$ cat src/rtl/gate_unit_arbiter.sv
// Arbitrates NREQ requesters onto one shared combinational gate unit: grant, execute, respond.
// Define GATE_ARB_RR_EN for round-robin arbitration; otherwise fixed priority (lowest index wins).
module gate_unit_arbiter #(
   parameter  int unsigned NREQ = 4,
   parameter  int unsigned W    = 8,
   localparam int unsigned IDW  = ($clog2(NREQ) > 1) ? $clog2(NREQ) : 1
) (
   input  logic              clk,
   input  logic              rst_n,
   input  logic [NREQ-1:0]   req,
   input  logic [3*NREQ-1:0] op,
   input  logic [W*NREQ-1:0] opa,
   input  logic [W*NREQ-1:0] opb,
   output logic [NREQ-1:0]   gnt,
   output logic              rsp_valid,
   output logic [IDW-1:0]    rsp_id,
   output logic [W-1:0]      rsp_data,
   output logic              rsp_err,
   output logic              busy,
   output logic [W-1:0]      gu_a,
   output logic [W-1:0]      gu_b,
   output logic [2:0]        gu_sel,
   input  logic [W-1:0]      gu_y
);

   localparam int unsigned SW = 3;
   localparam int unsigned CW = IDW + 1;
   localparam logic [SW-1:0] OP_RSVD = 3'd7;

   typedef enum logic [1:0] {IDLE, EXEC, RESP} state_t;

   state_t            state_q, state_d;
   logic [NREQ-1:0]   gnt_d;
   logic              rsp_valid_d, rsp_err_d, busy_d;
   logic [IDW-1:0]    rsp_id_d, id_q, id_d;
   logic [W-1:0]      rsp_data_d, gu_a_d, gu_b_d;
   logic [SW-1:0]     gu_sel_d;

   logic              win_vld;
   logic [IDW-1:0]    win_id;
   logic [SW-1:0]     win_op;
   logic [W-1:0]      win_a, win_b;

`ifdef GATE_ARB_RR_EN
   logic [IDW-1:0]    ptr_q, ptr_d;

   // Round-robin search starting at ptr_q, wrapping at NREQ.
   always_comb begin
      logic [CW-1:0] cand;
      win_vld = 1'b0;
      win_id  = '0;
      cand    = '0;
      for (int unsigned i = 0; i < NREQ; i++) begin
         cand = {1'b0, ptr_q} + CW'(i);
         if (cand >= CW'(NREQ)) cand = cand - CW'(NREQ);
         if (!win_vld && req[cand[IDW-1:0]]) begin
            win_vld = 1'b1;
            win_id  = cand[IDW-1:0];
         end
      end
   end
`else
   // Fixed priority: lowest requesting index wins.
   always_comb begin
      win_vld = 1'b0;
      win_id  = '0;
      for (int unsigned i = 0; i < NREQ; i++) begin
         if (!win_vld && req[IDW'(i)]) begin
            win_vld = 1'b1;
            win_id  = IDW'(i);
         end
      end
   end
`endif

   // Operand mux for the winning requester.
   always_comb begin
      win_op = '0;
      win_a  = '0;
      win_b  = '0;
      for (int unsigned i = 0; i < NREQ; i++) begin
         if (win_id == IDW'(i)) begin
            win_op = op[SW*i +: SW];
            win_a  = opa[W*i +: W];
            win_b  = opb[W*i +: W];
         end
      end
   end

   // Next-state and next-output logic; gu_* double as the operand latch.
   always_comb begin
      state_d     = state_q;
      id_d        = id_q;
      gnt_d       = '0;
      rsp_valid_d = 1'b0;
      rsp_id_d    = rsp_id;
      rsp_data_d  = rsp_data;
      rsp_err_d   = rsp_err;
      busy_d      = 1'b0;
      gu_a_d      = '0;
      gu_b_d      = '0;
      gu_sel_d    = '0;
`ifdef GATE_ARB_RR_EN
      ptr_d       = ptr_q;
`endif
      case (state_q)
         IDLE: begin
            if (win_vld) begin
               state_d  = EXEC;
               id_d     = win_id;
               gnt_d    = NREQ'(1) << win_id;
               gu_a_d   = win_a;
               gu_b_d   = win_b;
               gu_sel_d = win_op;
               busy_d   = 1'b1;
`ifdef GATE_ARB_RR_EN
               ptr_d    = (win_id == IDW'(NREQ - 1)) ? '0 : win_id + IDW'(1);
`endif
            end
         end
         EXEC: begin
            state_d     = RESP;
            rsp_valid_d = 1'b1;
            rsp_id_d    = id_q;
            rsp_err_d   = (gu_sel == OP_RSVD);
            rsp_data_d  = rsp_err_d ? '0 : gu_y;
            busy_d      = 1'b1;
         end
         RESP: begin
            state_d = IDLE;
         end
         default: begin
            state_d = IDLE;
         end
      endcase
   end

   // State and output registers.
   always_ff @(posedge clk or negedge rst_n) begin
      if (!rst_n) begin
         state_q   <= IDLE;
         id_q      <= '0;
         gnt       <= '0;
         rsp_valid <= 1'b0;
         rsp_id    <= '0;
         rsp_data  <= '0;
         rsp_err   <= 1'b0;
         busy      <= 1'b0;
         gu_a      <= '0;
         gu_b      <= '0;
         gu_sel    <= '0;
`ifdef GATE_ARB_RR_EN
         ptr_q     <= '0;
`endif
      end else begin
         state_q   <= state_d;
         id_q      <= id_d;
         gnt       <= gnt_d;
         rsp_valid <= rsp_valid_d;
         rsp_id    <= rsp_id_d;
         rsp_data  <= rsp_data_d;
         rsp_err   <= rsp_err_d;
         busy      <= busy_d;
         gu_a      <= gu_a_d;
         gu_b      <= gu_b_d;
         gu_sel    <= gu_sel_d;
`ifdef GATE_ARB_RR_EN
         ptr_q     <= ptr_d;
`endif
      end
   end

endmodule

$ cat config.mk
export PLATFORM = ihp-sg13g2
export DESIGN_NAME = gate_unit_arbiter
export DESIGN_NICKNAME = d
export VERILOG_FILES = /design/src/rtl/gate_unit_arbiter.sv
export SDC_FILE = /design/constraint.sdc
export NUM_CORES = 1
export LEC_CHECK = 0
export BUFFER_PORTS_ARGS = -buffer_cell sg13g2_buf_4
export CAP_MARGIN = 10
export CELL_PAD_IN_SITES_DETAIL_PLACEMENT = 1
export CELL_PAD_IN_SITES_GLOBAL_PLACEMENT = 1
export CORE_MARGIN = 24
export CORE_UTILIZATION = 38
export CTS_CLUSTER_SIZE = 8
export DETAILED_ROUTE_END_ITERATION = 12
export PLACE_DENSITY_LB_ADDON = 0.2
export SLEW_MARGIN = 10
export SYNTH_ARGS = -nofsm -noshare
export SYNTH_HDL_FRONTEND = slang
export SYNTH_SLANG_ARGS = --single-unit
$ cat constraint.sdc
create_clock -name clk -period 2.75 [get_ports clk]
set_input_delay 0.4125 -clock clk [delete_from_list [all_inputs] [get_ports clk]]
set_output_delay 0.4125 -clock clk [all_outputs]
set_load 0.05 [all_outputs]
Yosys cells after proc, flatten, opt, wreduce, memory -nomap -nowiden:

Index checks and enable logic that the tools add are counted.
W data, S select, Z words.

* $lt $le $gt $ge: 0
* add/sub/neg operators: 0
* bitwise gates (word level): 0
* multiplexer cells: 33
* divide/modulo/power cells: 0
* multiply operators: 0
* equality and inequality tests: 6
* shift operators: 1
* reductions and logical operators: 9

Operators by type and width (count)
* $mux W8: 13
* $mux W3: 6
* $mux W4: 2
* $mux W1: 7
* $mux W2: 3
* $eq A2 B1 Y1 const B: 2
* $eq A2 B2 Y1 const B: 2
* $logic_not A2 Y1: 2
* $pmux W2 S2: 1
* $shl A1 B2 Y4 const A: 1
* $eq A3 B3 Y1 const B: 1
* $logic_and A1 B1 Y1: 3
* $logic_not A1 Y1: 3
* $ne A2 B2 Y1 const B: 1
* $pmux W1 S2: 1
* $reduce_and A2 Y1: 1

* flip-flop bits (word level): 40
* input port bits: 90
* output and inout bits: 36
* memories: 0
* memory bits (writable): 0
* memory bits (read-only): 0
* latch bits: 0

Depth between registers and ports, before layout:

Gate-level depths: netlist (run 1).

* depth in word-level cells: 17
* mapped depth: 6
* gate-level depth less buffers: 5

Worst setup path before layout (run 1):

OpenSTA, ideal clock, no wires.

* path type: input port to flip-flop
* start: input port req[0]
* end: register busy
* buffers on the path: 2
* stages on the path: 5
* slack: 1.597 ns
* data arrival time: 1.028 ns
* required time: 2.625 ns
* cell sequence: buf_4 > or2_1 > o21ai_1 > buf_8 > nand2_2

* longest elaborated chain between the ends: 12

Ends and longest elaborated chain
* from (decl): RTL line 10 `input logic [NREQ-1:0] req,`
* $mux W1 *: RTL line 68 `if (!win_vld && req[IDW'(i)]) begin`
* $logic_not A1 Y1: RTL line 68
* $logic_and A1 B1 Y1: RTL line 68
* $mux W1 *: RTL line 68
* $logic_not A1 Y1: RTL line 68
* $logic_and A1 B1 Y1: RTL line 68
* $mux W1 *: RTL line 68
* $logic_not A1 Y1: RTL line 68
* $logic_and A1 B1 Y1: RTL line 68
* $mux W1 *: RTL line 68
* $mux W1 *: RTL line 108 `if (win_vld) begin`
* $pmux W1 S2 *: RTL line 106 `case (state_q)`
* named net busy_d: RTL line 34 `logic rsp_valid_d, rsp_err_d, busy_d;`
* to (signal assigned): RTL line 163 `busy <= busy_d;`
* to (decl): RTL line 19 `output logic busy,`

The timed path passes the listed nets; every way through them passes the cells marked *.
A chain may end at the register's enable or synchronous reset.

Final worst setup path (run 1):

* start: input port req[1]
* end: register gu_a[3]

* longest elaborated chain between the ends: 15
* elaborated cells between the ends (all ways): 21

Ends and longest elaborated chain
* $logic_and A1 B1 Y1 *: RTL line 68
* $mux W1: RTL line 68
* $logic_not A1 Y1: RTL line 68
* $logic_and A1 B1 Y1: RTL line 68
* $mux W1: RTL line 68
* $logic_not A1 Y1: RTL line 68
* $logic_and A1 B1 Y1: RTL line 68
* $mux W2: RTL line 68
* $logic_not A2 Y1: RTL line 82 `if (win_id == IDW'(i)) begin`
* $mux W8 (4 in series): RTL line 82
* $mux W8 *: RTL line 108
* $mux W8 *: RTL line 106
* named net gu_a_d[3]: RTL line 36 `logic [W-1:0] rsp_data_d, gu_a_d, gu_b_d;`
* to (signal assigned): RTL line 164 `gu_a <= gu_a_d;`
* to (decl): RTL line 20 `output logic [W-1:0] gu_a,`

Marked as above.

==> summary.txt, run 1 <==
Cells and area
  • Antenna Cells: 0
  • Most common cell after layout, fill and taps aside: buf_4
  • Nets: 474
  • Final Non-Filler Cells: 382
  • Share of post-route cells with drive strength above 1: 0.3534
  • Fillers: 671
  • Syn-to-layout area delta: 50.19%
  • Post-layout instance area: 5886 sq um
  • Commonest non-fill, non-tap cells in the layout: buf_4, dfrbpq_1, buf_1, nor2_1, nand2_1

Synth
  • Mean Syn Cell Area: 16.40 sq um
  • FF+latch count, synth: 40
  • Synth Cell Area: 3919 sq um
  • Top-area cell type share of the netlist area: 0.5000
  • Synth area leader: dfrbpq_1
  • Top cells by area, synth: dfrbpq_1, a221oi_1, a21o_1, nand3b_1, a21oi_1
  • Mapped Cells: 239
  • Number of synthesis warnings: 1
  • Post-synthesis sequential area ratio: 0.5000
  • Post-synthesis cell type count: 23
  • Mapped Nets: 329

Routing
  • DRC viols: 0
  • Initial DRC count: 140
  • WL per Instance: 31.01 um
  • Vias: 2,142
  • First-pass detailed-route iteration total: 4
  • Post-DRT Antenna Nets: 0
  • Total Wirelength: 11,850 um
  • Post-DR vias/cell: 5.607

Job
  • Max cap viols: 0

Timing
  • Setup Skew: 6.380 ps
  • Fin crit share: 0.4946
  • Setup TNS: 0 ps
  • Slew Viols, Final: 0
  • Hold Vio Cnt, Final: 0
  • Rel. slew slack: 0.8517
  • Final min period: 1360 ps
  • Max Freq: 0.7352 GHz
  • Unrepaired setup endpoints after global routing: no
  • Slew @ Worst Pin: 371.8 ps
  • Setup Viol. Count Final: 0
  • Final setup margin: 1390 ps
  • Pins over their fanout limit: 0

Setup path
  • Slowest CP cell: buf_1
  • Crit path buf inv count: 5
  • CP Capture Type: flop
  • CP most frequent cell: buf_1
  • Critical Path RT: 2850 ps
  • Delay-heaviest family, CP: buffers and inverters
  • CP Launch Type: input port
  • CP arrival: 1460 ps
  • Crit-path cells: buf_4, buf_1, buf_1, buf_1, buf_1, nand3b_1, a21oi_1, a221oi_1, nor2_1
  • CP max FO: 8
  • Worst Path Class, Setup: input port to flop
  • Largest stage delay on the critical path: 170 ps

Die
  • N_taps: 0
  • Core Footprint: 9954 sq um
  • # rows: 26
  • Horiz. Die Dim: 149.6 um
  • Die area: 22,370 sq um
  • I/O pin cnt: 126
  • Initial core utilization: 0.3937
  • Die Ht: 149.6 um

Power and ir drop
  • Power Density: 379.1 nW/um^2
  • Psw: 701.3 uW
  • Part of the power in the clock network: 0.107
  • Switching share of power: 0.3143
  • Register share of total power: 0.509
  • Logic pwr share: 0.384
  • Leak Pwr: 264.6 nW
  • Peak VDD IR: 2.695 mV
  • Internal power: 1.530 mW

Global routing
  • GR Overflow Total: 0
  • First-pass GRT wire length: 17,580 um
  • Initial antenna violation count: 0
  • Busiest grt layer: Metal2
  • All-layer global routing usage: 0.07378
  • Metal3 usage: 0.1261
  • Largest net degree at the start of global routing: 9
  • Metal4 Use GR: 0
  • Number of global-route vias before repair: 2,405
  • Metal2 usage in global routing: 0.1741

Clock tree
  • TritonCTS sink count: 40
  • H-tree Lvls: 3
  • Clock Pin Slew Worst Setup and Hold Paths: 40 ps
  • Number of setup buffers added after CTS: 0
  • Total CTS buffers: 9
  • TritonCTS clock tree: done
  • Clk root buf: buf_4
  • CTS Hold Buffers Added: 0
  • Clk buf depth: 2
  • Post-CTS Resized: 0
  • Clock latency on the worst-skew pair: 220 ps

Placement
  • HPWL after DPL: 10,200 um
  • Place WS: 1169 ps
  • IO buf count: 125
  • Routability-driven placement congestion ratio: 0.5582
  • Placed Instances: 373
  • Post-Place Cell Area: 5755 sq um

Min path
  • Tightest Hold Check Type: flop to flop

Run status
  • Outcome: complete, no violations
## flip-flops by register name, indices dropped and copies added, names as in the netlist
signal,count
busy,1
rsp_id,2
gu_a,8
gu_b,8
rsp_data,8
gnt,4
state_q,2
id_q,2
rsp_valid,1
gu_sel,3
rsp_err,1
## metrics by stage
step	power [mW]	util	hold slack (ps)
finish	2.231	0.5913	289.0
global route	2.345	0.5913	314.7
CTS	2.256	0.5913	283.6
detailed placement	2.016	0.5782	265.7
global placement	1.994	0.5782	261.5
floorplan	1.661	-	249.4
## layout make-up
class | count | area (sq um) | share of cell area
Timing Repair Buffer | 155 | 2032 | 0.3453
Sequential cell | 40 | 1960 | 0.3329
Multi-Input combinational cell | 164 | 1687 | 0.2867
Clock buffer | 9 | 130.6 | 0.02219
Inverter | 14 | 76.20 | 0.01295
## cells in the mapped netlist
cell type	number
a22oi_1	9
a21oi_1	20
inv_1	14
a221oi_1	20
dfrbpq_1	40
nand3b_1	19
nor2b_1	20
a21o_1	19
and2_1	2
buf_2	2
nand3_1	1
nand2_1	21
buf_4	1
and3_1	1
nor4_1	1
o21ai_1	3
nand2_2	1
or2_1	2
buf_8	2
nand2b_1	1
mux2_1	1
nor2_1	23
buf_1	16
## power by group through the flow
stage          sequential [mW]  clock [mW]  combinational, mW
5_1_grt                   1.15       0.270              0.926
2_1_floorplan             1.42           0              0.242
3_3_place_gp              1.14           0              0.856
4_1_cts                   1.14       0.243              0.875
6_report                  1.13       0.239              0.858
3_5_place_dp              1.14           0              0.872
## layer usage
metal,vias to the layer above,wire length (um)
Metal3,24,5624
Metal1,1164,-
Metal5,-,0
Metal2,954,6070
Metal4,0,150
## worst paths after layout
check	slack [ps]	to	cells after the start	start
setup / recovery	1390	gu_a[3]	9	req[1]
hold / removal	290	gnt[1]	1	state_q[1]
setup reg to reg	1580	gu_a[1]	4	state_q[0]
hold reg to reg	290	gnt[1]	1	state_q[1]
max in group asynchronous	2070	rsp_data[7]	2	rst_n
min in group asynchronous	390	gu_a[7]	1	rst_n
## cell families after synthesis
logic type | synth area share
muxes | 0.004630
buffers and inverters | 0.06945
and+or+nand+nor | 0.2121
AOI/OAI and AO/OA | 0.2138
DFF | 0.5000
(Power assumes the default switching activity.)
==> run 2, diff against run 1 <==
CORE_UTILIZATION = 35   (was 38)
clock period = 1.4 ns   (was 2.75 ns; I/O delays follow)
==> summary.txt, run 2 (synthesis results as in run 1) <==
Timing
  • Setup Skew: 5.000 ps (-1.380 ps)
  • Pins over their fanout limit: 0 (unchanged)
  • Unrepaired setup endpoints after global routing: no
  • Setup Viol. Count Final: 0 (unchanged)
  • Max Freq: 0.9189 GHz
  • Slew Viols, Final: 0 (unchanged)
  • Slew @ Worst Pin: 248.7 ps (-123.1 ps)
  • Final setup margin: 311.7 ps (-1078 ps)
  • Rel. slew slack: 0.9008 (+0.04908)
  • Final min period: 1088 ps
  • Fin crit share: 0.7773
  • Setup TNS: 0 ps (unchanged)
  • Hold Vio Cnt, Final: 0 (unchanged)
  • Worst hold margin: 167.1 ps (-121.9 ps)

Global routing
  • Largest net degree at the start of global routing: 9 (unchanged)
  • Initial antenna violation count: 0 (unchanged)
  • First-pass GRT wire length: 17,520 um (-0.37%)
  • GR Overflow Total: 0 (unchanged)
  • Metal2 usage in global routing: 0.1608 (-0.01331)
  • Number of global-route vias before repair: 2,458 (+2.2%)
  • Busiest grt layer: Metal2
  • All-layer global routing usage: 0.06786 (-0.005917)
  • Metal3 usage: 0.1154 (-0.01077)
  • Metal4 Use GR: 0 (unchanged)

Setup path
  • Reg2Reg Launch Point: state_q[1]
  • Critical Path RT: 1500 ps (-1350 ps)
  • Worst Path Class, Setup: flop to flop
  • CP max FO: 7 (-1)
  • CP Capture Type: flop
  • CP arrival: 1190 ps (-270 ps)
  • CP Launch Type: flop
  • R2R Path End: rsp_data[7]
  • Reg2Reg Depth: 6 (+2)
  • R2R Setup Slk: 310 ps (-1270 ps)

Routing
  • Initial DRC count: 107 (-24%)
  • First-pass detailed-route iteration total: 4 (unchanged)
  • Post-DR vias/cell: 5.619 (+0.21%)
  • Post-DRT Antenna Nets: 0 (unchanged)
  • Vias: 2,169 (+1.3%)
  • WL per Instance: 30.22 um (-2.6%)
  • Total Wirelength: 11,660 um (-1.5%)
  • DRC viols: 0 (unchanged)

Power and ir drop
  • Power Density: 744.1 nW/um^2 (+96%)
  • Part of the power in the clock network: 0.107 (about the same)
  • Switching share of power: 0.3152 (+0.0008509)
  • Psw: 1.387 mW (+98%)
  • Internal power: 3.015 mW (+97%)
  • Peak VDD IR: 6.795 mV (+150%)
  • Logic pwr share: 0.387 (+0.003)
  • Register share of total power: 0.506 (-0.003)
  • Leak Pwr: 310.2 nW (+17%)

Cells and area
  • Final Non-Filler Cells: 386 (+1.0%)
  • Antenna Cells: 0 (unchanged)
  • Share of post-route cells with drive strength above 1: 0.3523 (-0.001072)
  • Regs by FF count: gu_a x8, gu_b x8, rsp_data x8
  • Most common cell after layout, fill and taps aside: buf_4
  • Commonest non-fill, non-tap cells in the layout: buf_4, dfrbpq_1, buf_1, nor2_1, nand2_1
  • Fillers: 755 (+13%)
  • Syn-to-layout area delta: 50.97%
  • Nets: 478 (+0.84%)

Placement
  • Placed Instances: 377 (+1.1%)
  • IO buf count: 125 (unchanged)
  • HPWL after DPL: 10,100 um (-1.0%)
  • Routability-driven placement congestion ratio: 0.5533 (-0.88%)
  • Place WS: 214.7 ps (-954.7 ps)

Die
  • # rows: 27 (+3.8%)
  • Die Ht: 153.8 um (+2.8%)
  • Horiz. Die Dim: 153.8 um (+2.8%)
  • I/O pin cnt: 126 (unchanged)
  • N_taps: 0 (unchanged)
  • Core Footprint: 10,780 sq um (+8.3%)
  • Die area: 23,660 sq um (+5.8%)
  • Initial core utilization: 0.3636 (-0.03009)

Min path
  • Min-Delay Path Depth: 3 (+2)
  • Hold path endpoint: rsp_data[6]
  • HP Start: gu_y[6]
  • Tightest Hold Check Type: input port to flop

Clock tree
  • H-tree Lvls: 3 (unchanged)
  • Clk buf depth: 2 (unchanged)
  • TritonCTS sink count: 40 (unchanged)
  • TritonCTS clock tree: done
  • Number of setup buffers added after CTS: 0 (unchanged)
  • Clock latency on the worst-skew pair: 220 ps (about the same)
  • Clock Pin Slew Worst Setup and Hold Paths: 40 ps (about the same)
  • Post-CTS Resized: 0 (unchanged)
  • CTS Hold Buffers Added: 0 (unchanged)
  • Total CTS buffers: 9 (unchanged)
  • Clk root buf: buf_4

Run status
  • Outcome: complete, no violations

Job
  • Max cap viols: 0 (unchanged)
[run 2: cell types whose count changed in the layout (fill, tap and decap cells not counted), sizes merged]
| cell | previous run | this run |
|---|---|---|
| buf | 164 | 168 |
[run 2: worst max-delay path by stage]
stage	depth (start not counted)	slack, ps	to	startpoint
final	6	310	rsp_data[7]	state_q[1]
after global routing	6	210	rsp_data[7]	state_q[1]
after CTS	6	310	rsp_data[7]	state_q[1]
after detailed placement	7	210	gu_b[1]	req[0]
after global placement	7	230	gu_b[0]	req[0]
after floorplan	5	450	busy	req[0]
[run 2: layer usage]
metal   routed length, um  part of all wire  vias up
Metal3               5557              0.48       20
Metal4                 57            0.0049        2
Metal2               6043              0.52      982
Metal1                  -                 -     1165
Metal5                  4           0.00034        -
[run 2: power by group through the flow]
| stage | clock [mW] | sequential, mW | combinational (mW) |
|---|---|---|---|
| 2_1_floorplan | 0 | 2.79 | 0.476 |
| 3_3_place_gp | 0 | 2.24 | 1.71 |
| 3_5_place_dp | 0 | 2.25 | 1.73 |
| 4_1_cts | 0.484 | 2.23 | 1.74 |
| 5_1_grt | 0.527 | 2.25 | 1.83 |
| 6_report | 0.471 | 2.23 | 1.70 |
[run 2: layout make-up]
cell class              instances  area [sq um]  share of cell area
multi-input cells             164          1687              0.2852
inverters                      14         76.20             0.01288
repair buffers                159          2063              0.3487
flip-flops and latches         40          1960              0.3312
clock buffers                   9         130.6             0.02208
[run 2: per-stage QoR]
step	cell area, sq um	power (mW)	util
global placement	5786	3.947	0.5369
detailed placement	5786	3.976	0.5369
floorplan	3919	3.263	-
finish	5917	4.402	0.5490
global route	5917	4.615	0.5490
CTS	5917	4.455	0.5490
[run 2: critical path: stages (launching register included)]
cell,delay (ps)
dfrbpq_1,200
nand2b_1,220
inv_1,110
and2_1,140
buf_1,160
a22oi_1,100
inv_1,50
==> run 3, diff against run 2 <==
CORE_UTILIZATION = 32   (was 35)
clock period = 0.98 ns   (was 1.4 ns; I/O delays follow)
==> summary.txt, run 3 (synthesis results as in run 1) <==
Setup path
  • R2R Setup Slk: 80 ps (-230 ps)
  • CP max FO: 7 (unchanged)
  • Worst Path Class, Setup: flop to flop
  • CP Launch Type: flop
  • CP most frequent cell: inv_1
  • Reg2Reg Depth: 6 (unchanged)
  • Crit-path cells: nand2b_1, inv_1, and2_2, buf_4, a22oi_1, inv_1
  • CP Capture Type: flop
  • Critical Path RT: 1080 ps (-420 ps)
  • Largest stage delay on the critical path: 220 ps (about the same)
  • Slowest CP cell: dfrbpq_1
  • CP arrival: 1000 ps (-190 ps)
  • Reg2Reg Launch Point: state_q[0]
  • R2R Path End: rsp_data[1]

Cells and area
  • Share of post-route cells with drive strength above 1: 0.3985 (+0.04615)
  • Regs by FF count: gu_a x8, gu_b x8, rsp_data x8
  • Nets: 486 (+1.7%)
  • Final Non-Filler Cells: 394 (+2.1%)
  • Most common cell after layout, fill and taps aside: buf_4
  • Antenna Cells: 0 (unchanged)
  • Syn-to-layout area delta: 56.48%
  • Commonest non-fill, non-tap cells in the layout: buf_4, dfrbpq_1, nor2_1, buf_1, nand2_1
  • Post-layout utilization of the core: 0.5248 (-0.02414)
  • Post-layout instance area: 6133 sq um (+3.6%)

Clock tree
  • Clk buf depth: 2 (unchanged)
  • TritonCTS clock tree: done
  • Clock Pin Slew Worst Setup and Hold Paths: 40 ps (about the same)
  • TritonCTS sink count: 40 (unchanged)
  • Number of setup buffers added after CTS: 0 (unchanged)
  • Clock latency on the worst-skew pair: 220 ps (about the same)
  • H-tree Lvls: 3 (unchanged)
  • Total CTS buffers: 9 (unchanged)
  • Clk root buf: buf_4

Timing
  • Setup TNS: 0 ps (unchanged)
  • Worst hold margin: 99.69 ps (-67.38 ps)
  • Hold Vio Cnt, Final: 0 (unchanged)
  • Max Freq: 1.112 GHz (+21%)
  • Unrepaired setup endpoints after global routing: no
  • Final min period: 898.9 ps (-189.4 ps)
  • Pins over their fanout limit: 0 (unchanged)
  • Final setup margin: 81.09 ps (-230.6 ps)
  • Slew @ Worst Pin: 233.2 ps (-15.49 ps)
  • Setup Viol. Count Final: 0 (unchanged)
  • Slew Viols, Final: 0 (unchanged)
  • Rel. slew slack: 0.9070 (+0.006177)
  • Setup Skew: 6.055 ps (+1.055 ps)
  • Fin crit share: 0.9173 (+0.1399)

Routing
  • Vias: 2,218 (+2.3%)
  • Wire length on Metal4: 213 um (+270%)
  • Initial DRC count: 142 (+33%)
  • WL per Instance: 32.00 um (+5.9%)
  • Metal3 wire length: 6036 um (+8.6%)
  • Total Wirelength: 12,610 um (+8.1%)
  • First-pass detailed-route iteration total: 4 (unchanged)
  • Post-DRT Antenna Nets: 0 (unchanged)
  • Post-DR vias/cell: 5.629 (+0.18%)
  • DRC viols: 0 (unchanged)
  • Metal2 wire length: 6357 um (+5.2%)

Min path
  • HP Start: req[0]
  • Min-Delay Path Depth: 2 (-1)
  • Tightest Hold Check Type: input port to flop
  • Hold path endpoint: gnt[1]

Die
  • Die area: 25,170 sq um (+6.4%)
  • Die Ht: 158.7 um (+3.2%)
  • Horiz. Die Dim: 158.7 um (+3.2%)
  • I/O pin cnt: 126 (unchanged)
  • Initial core utilization: 0.3354 (-0.02823)
  • # rows: 28 (+3.7%)
  • Core Footprint: 11,680 sq um (+8.4%)
  • N_taps: 0 (unchanged)

Global routing
  • GR Overflow Total: 0 (unchanged)
  • Number of global-route vias before repair: 2,553 (+3.9%)
  • All-layer global routing usage: 0.06855 (+0.0006923)
  • Initial antenna violation count: 0 (unchanged)
  • Largest net degree at the start of global routing: 9 (unchanged)
  • First-pass GRT wire length: 18,970 um (+8.3%)

Placement
  • IO buf count: 125 (unchanged)
  • Placed Instances: 385 (+2.1%)
  • Place WS: 12.60 ps (-202.1 ps)
  • Routability-driven placement congestion ratio: 0.5432 (-1.8%)
  • HPWL after DPL: 10,830 um (+7.2%)
  • Post-Place Cell Area: 5991 sq um (+3.5%)

Power and ir drop
  • Leak Pwr: 361.8 nW (+17%)
  • Power Density: 1056 nW/um^2 (+42%)
  • Overall power: 6.474 mW (+47%)
  • Peak VDD IR: 12.56 mV (+85%)

Run status
  • Outcome: complete, no violations

Job
  • Max cap viols: 0 (unchanged)
==> run 3: area by class of cell <==
| cell class | count | area (sq um) |
|---|---|---|
| clock buffers | 9 | 130.6 |
| flip-flops and latches | 40 | 1960 |
| fillers | 790 | 5552 |
| repair buffers | 167 | 2273 |
| inverters | 14 | 76.20 |
| multi-input cells | 164 | 1693 |
==> run 3: metal layers <==
metal	part of all wire	global-route usage
Metal4	0.017	0.001225
Metal3	0.48	0.1164
Metal2	0.50	0.1612
Metal5	0	0
==> run 3: worst max-delay path by stage <==
stage / start / endpoint / slack (ps) / depth (start not counted)
final: state_q[0] / rsp_data[1] / 80 / 6
after global routing: state_q[0] / rsp_data[5] / 2 / 6
after CTS: state_q[1] / rsp_data[1] / 70 / 6
after detailed placement: req[3] / gu_b[2] / 10 / 7
after global placement: req[3] / gu_b[7] / 50 / 7
after floorplan: req[0] / busy / 90 / 5
==> run 3: worst max-delay path, delay by kind of cell (launching register included) <==
family                 cells  cell delay (ps)
and+or+nand+nor            2              250
AOI/OAI and AO/OA          1               60
DFF                        1              220
buffers and inverters      3              250
==> run 3: timing repair <==
item                                   CTS  global route
gates resized for setup                  0             3
setup endpoints to repair                0             7
hold buffers                             0             0
endpoints found under the hold margin    0             0
==> run 3: power breakdown <==
group          switching [mW]  internal, mW
Clock                   0.348         0.336
Combinational            1.52          1.09
Sequential              0.164          3.02
Total                    2.03          4.44
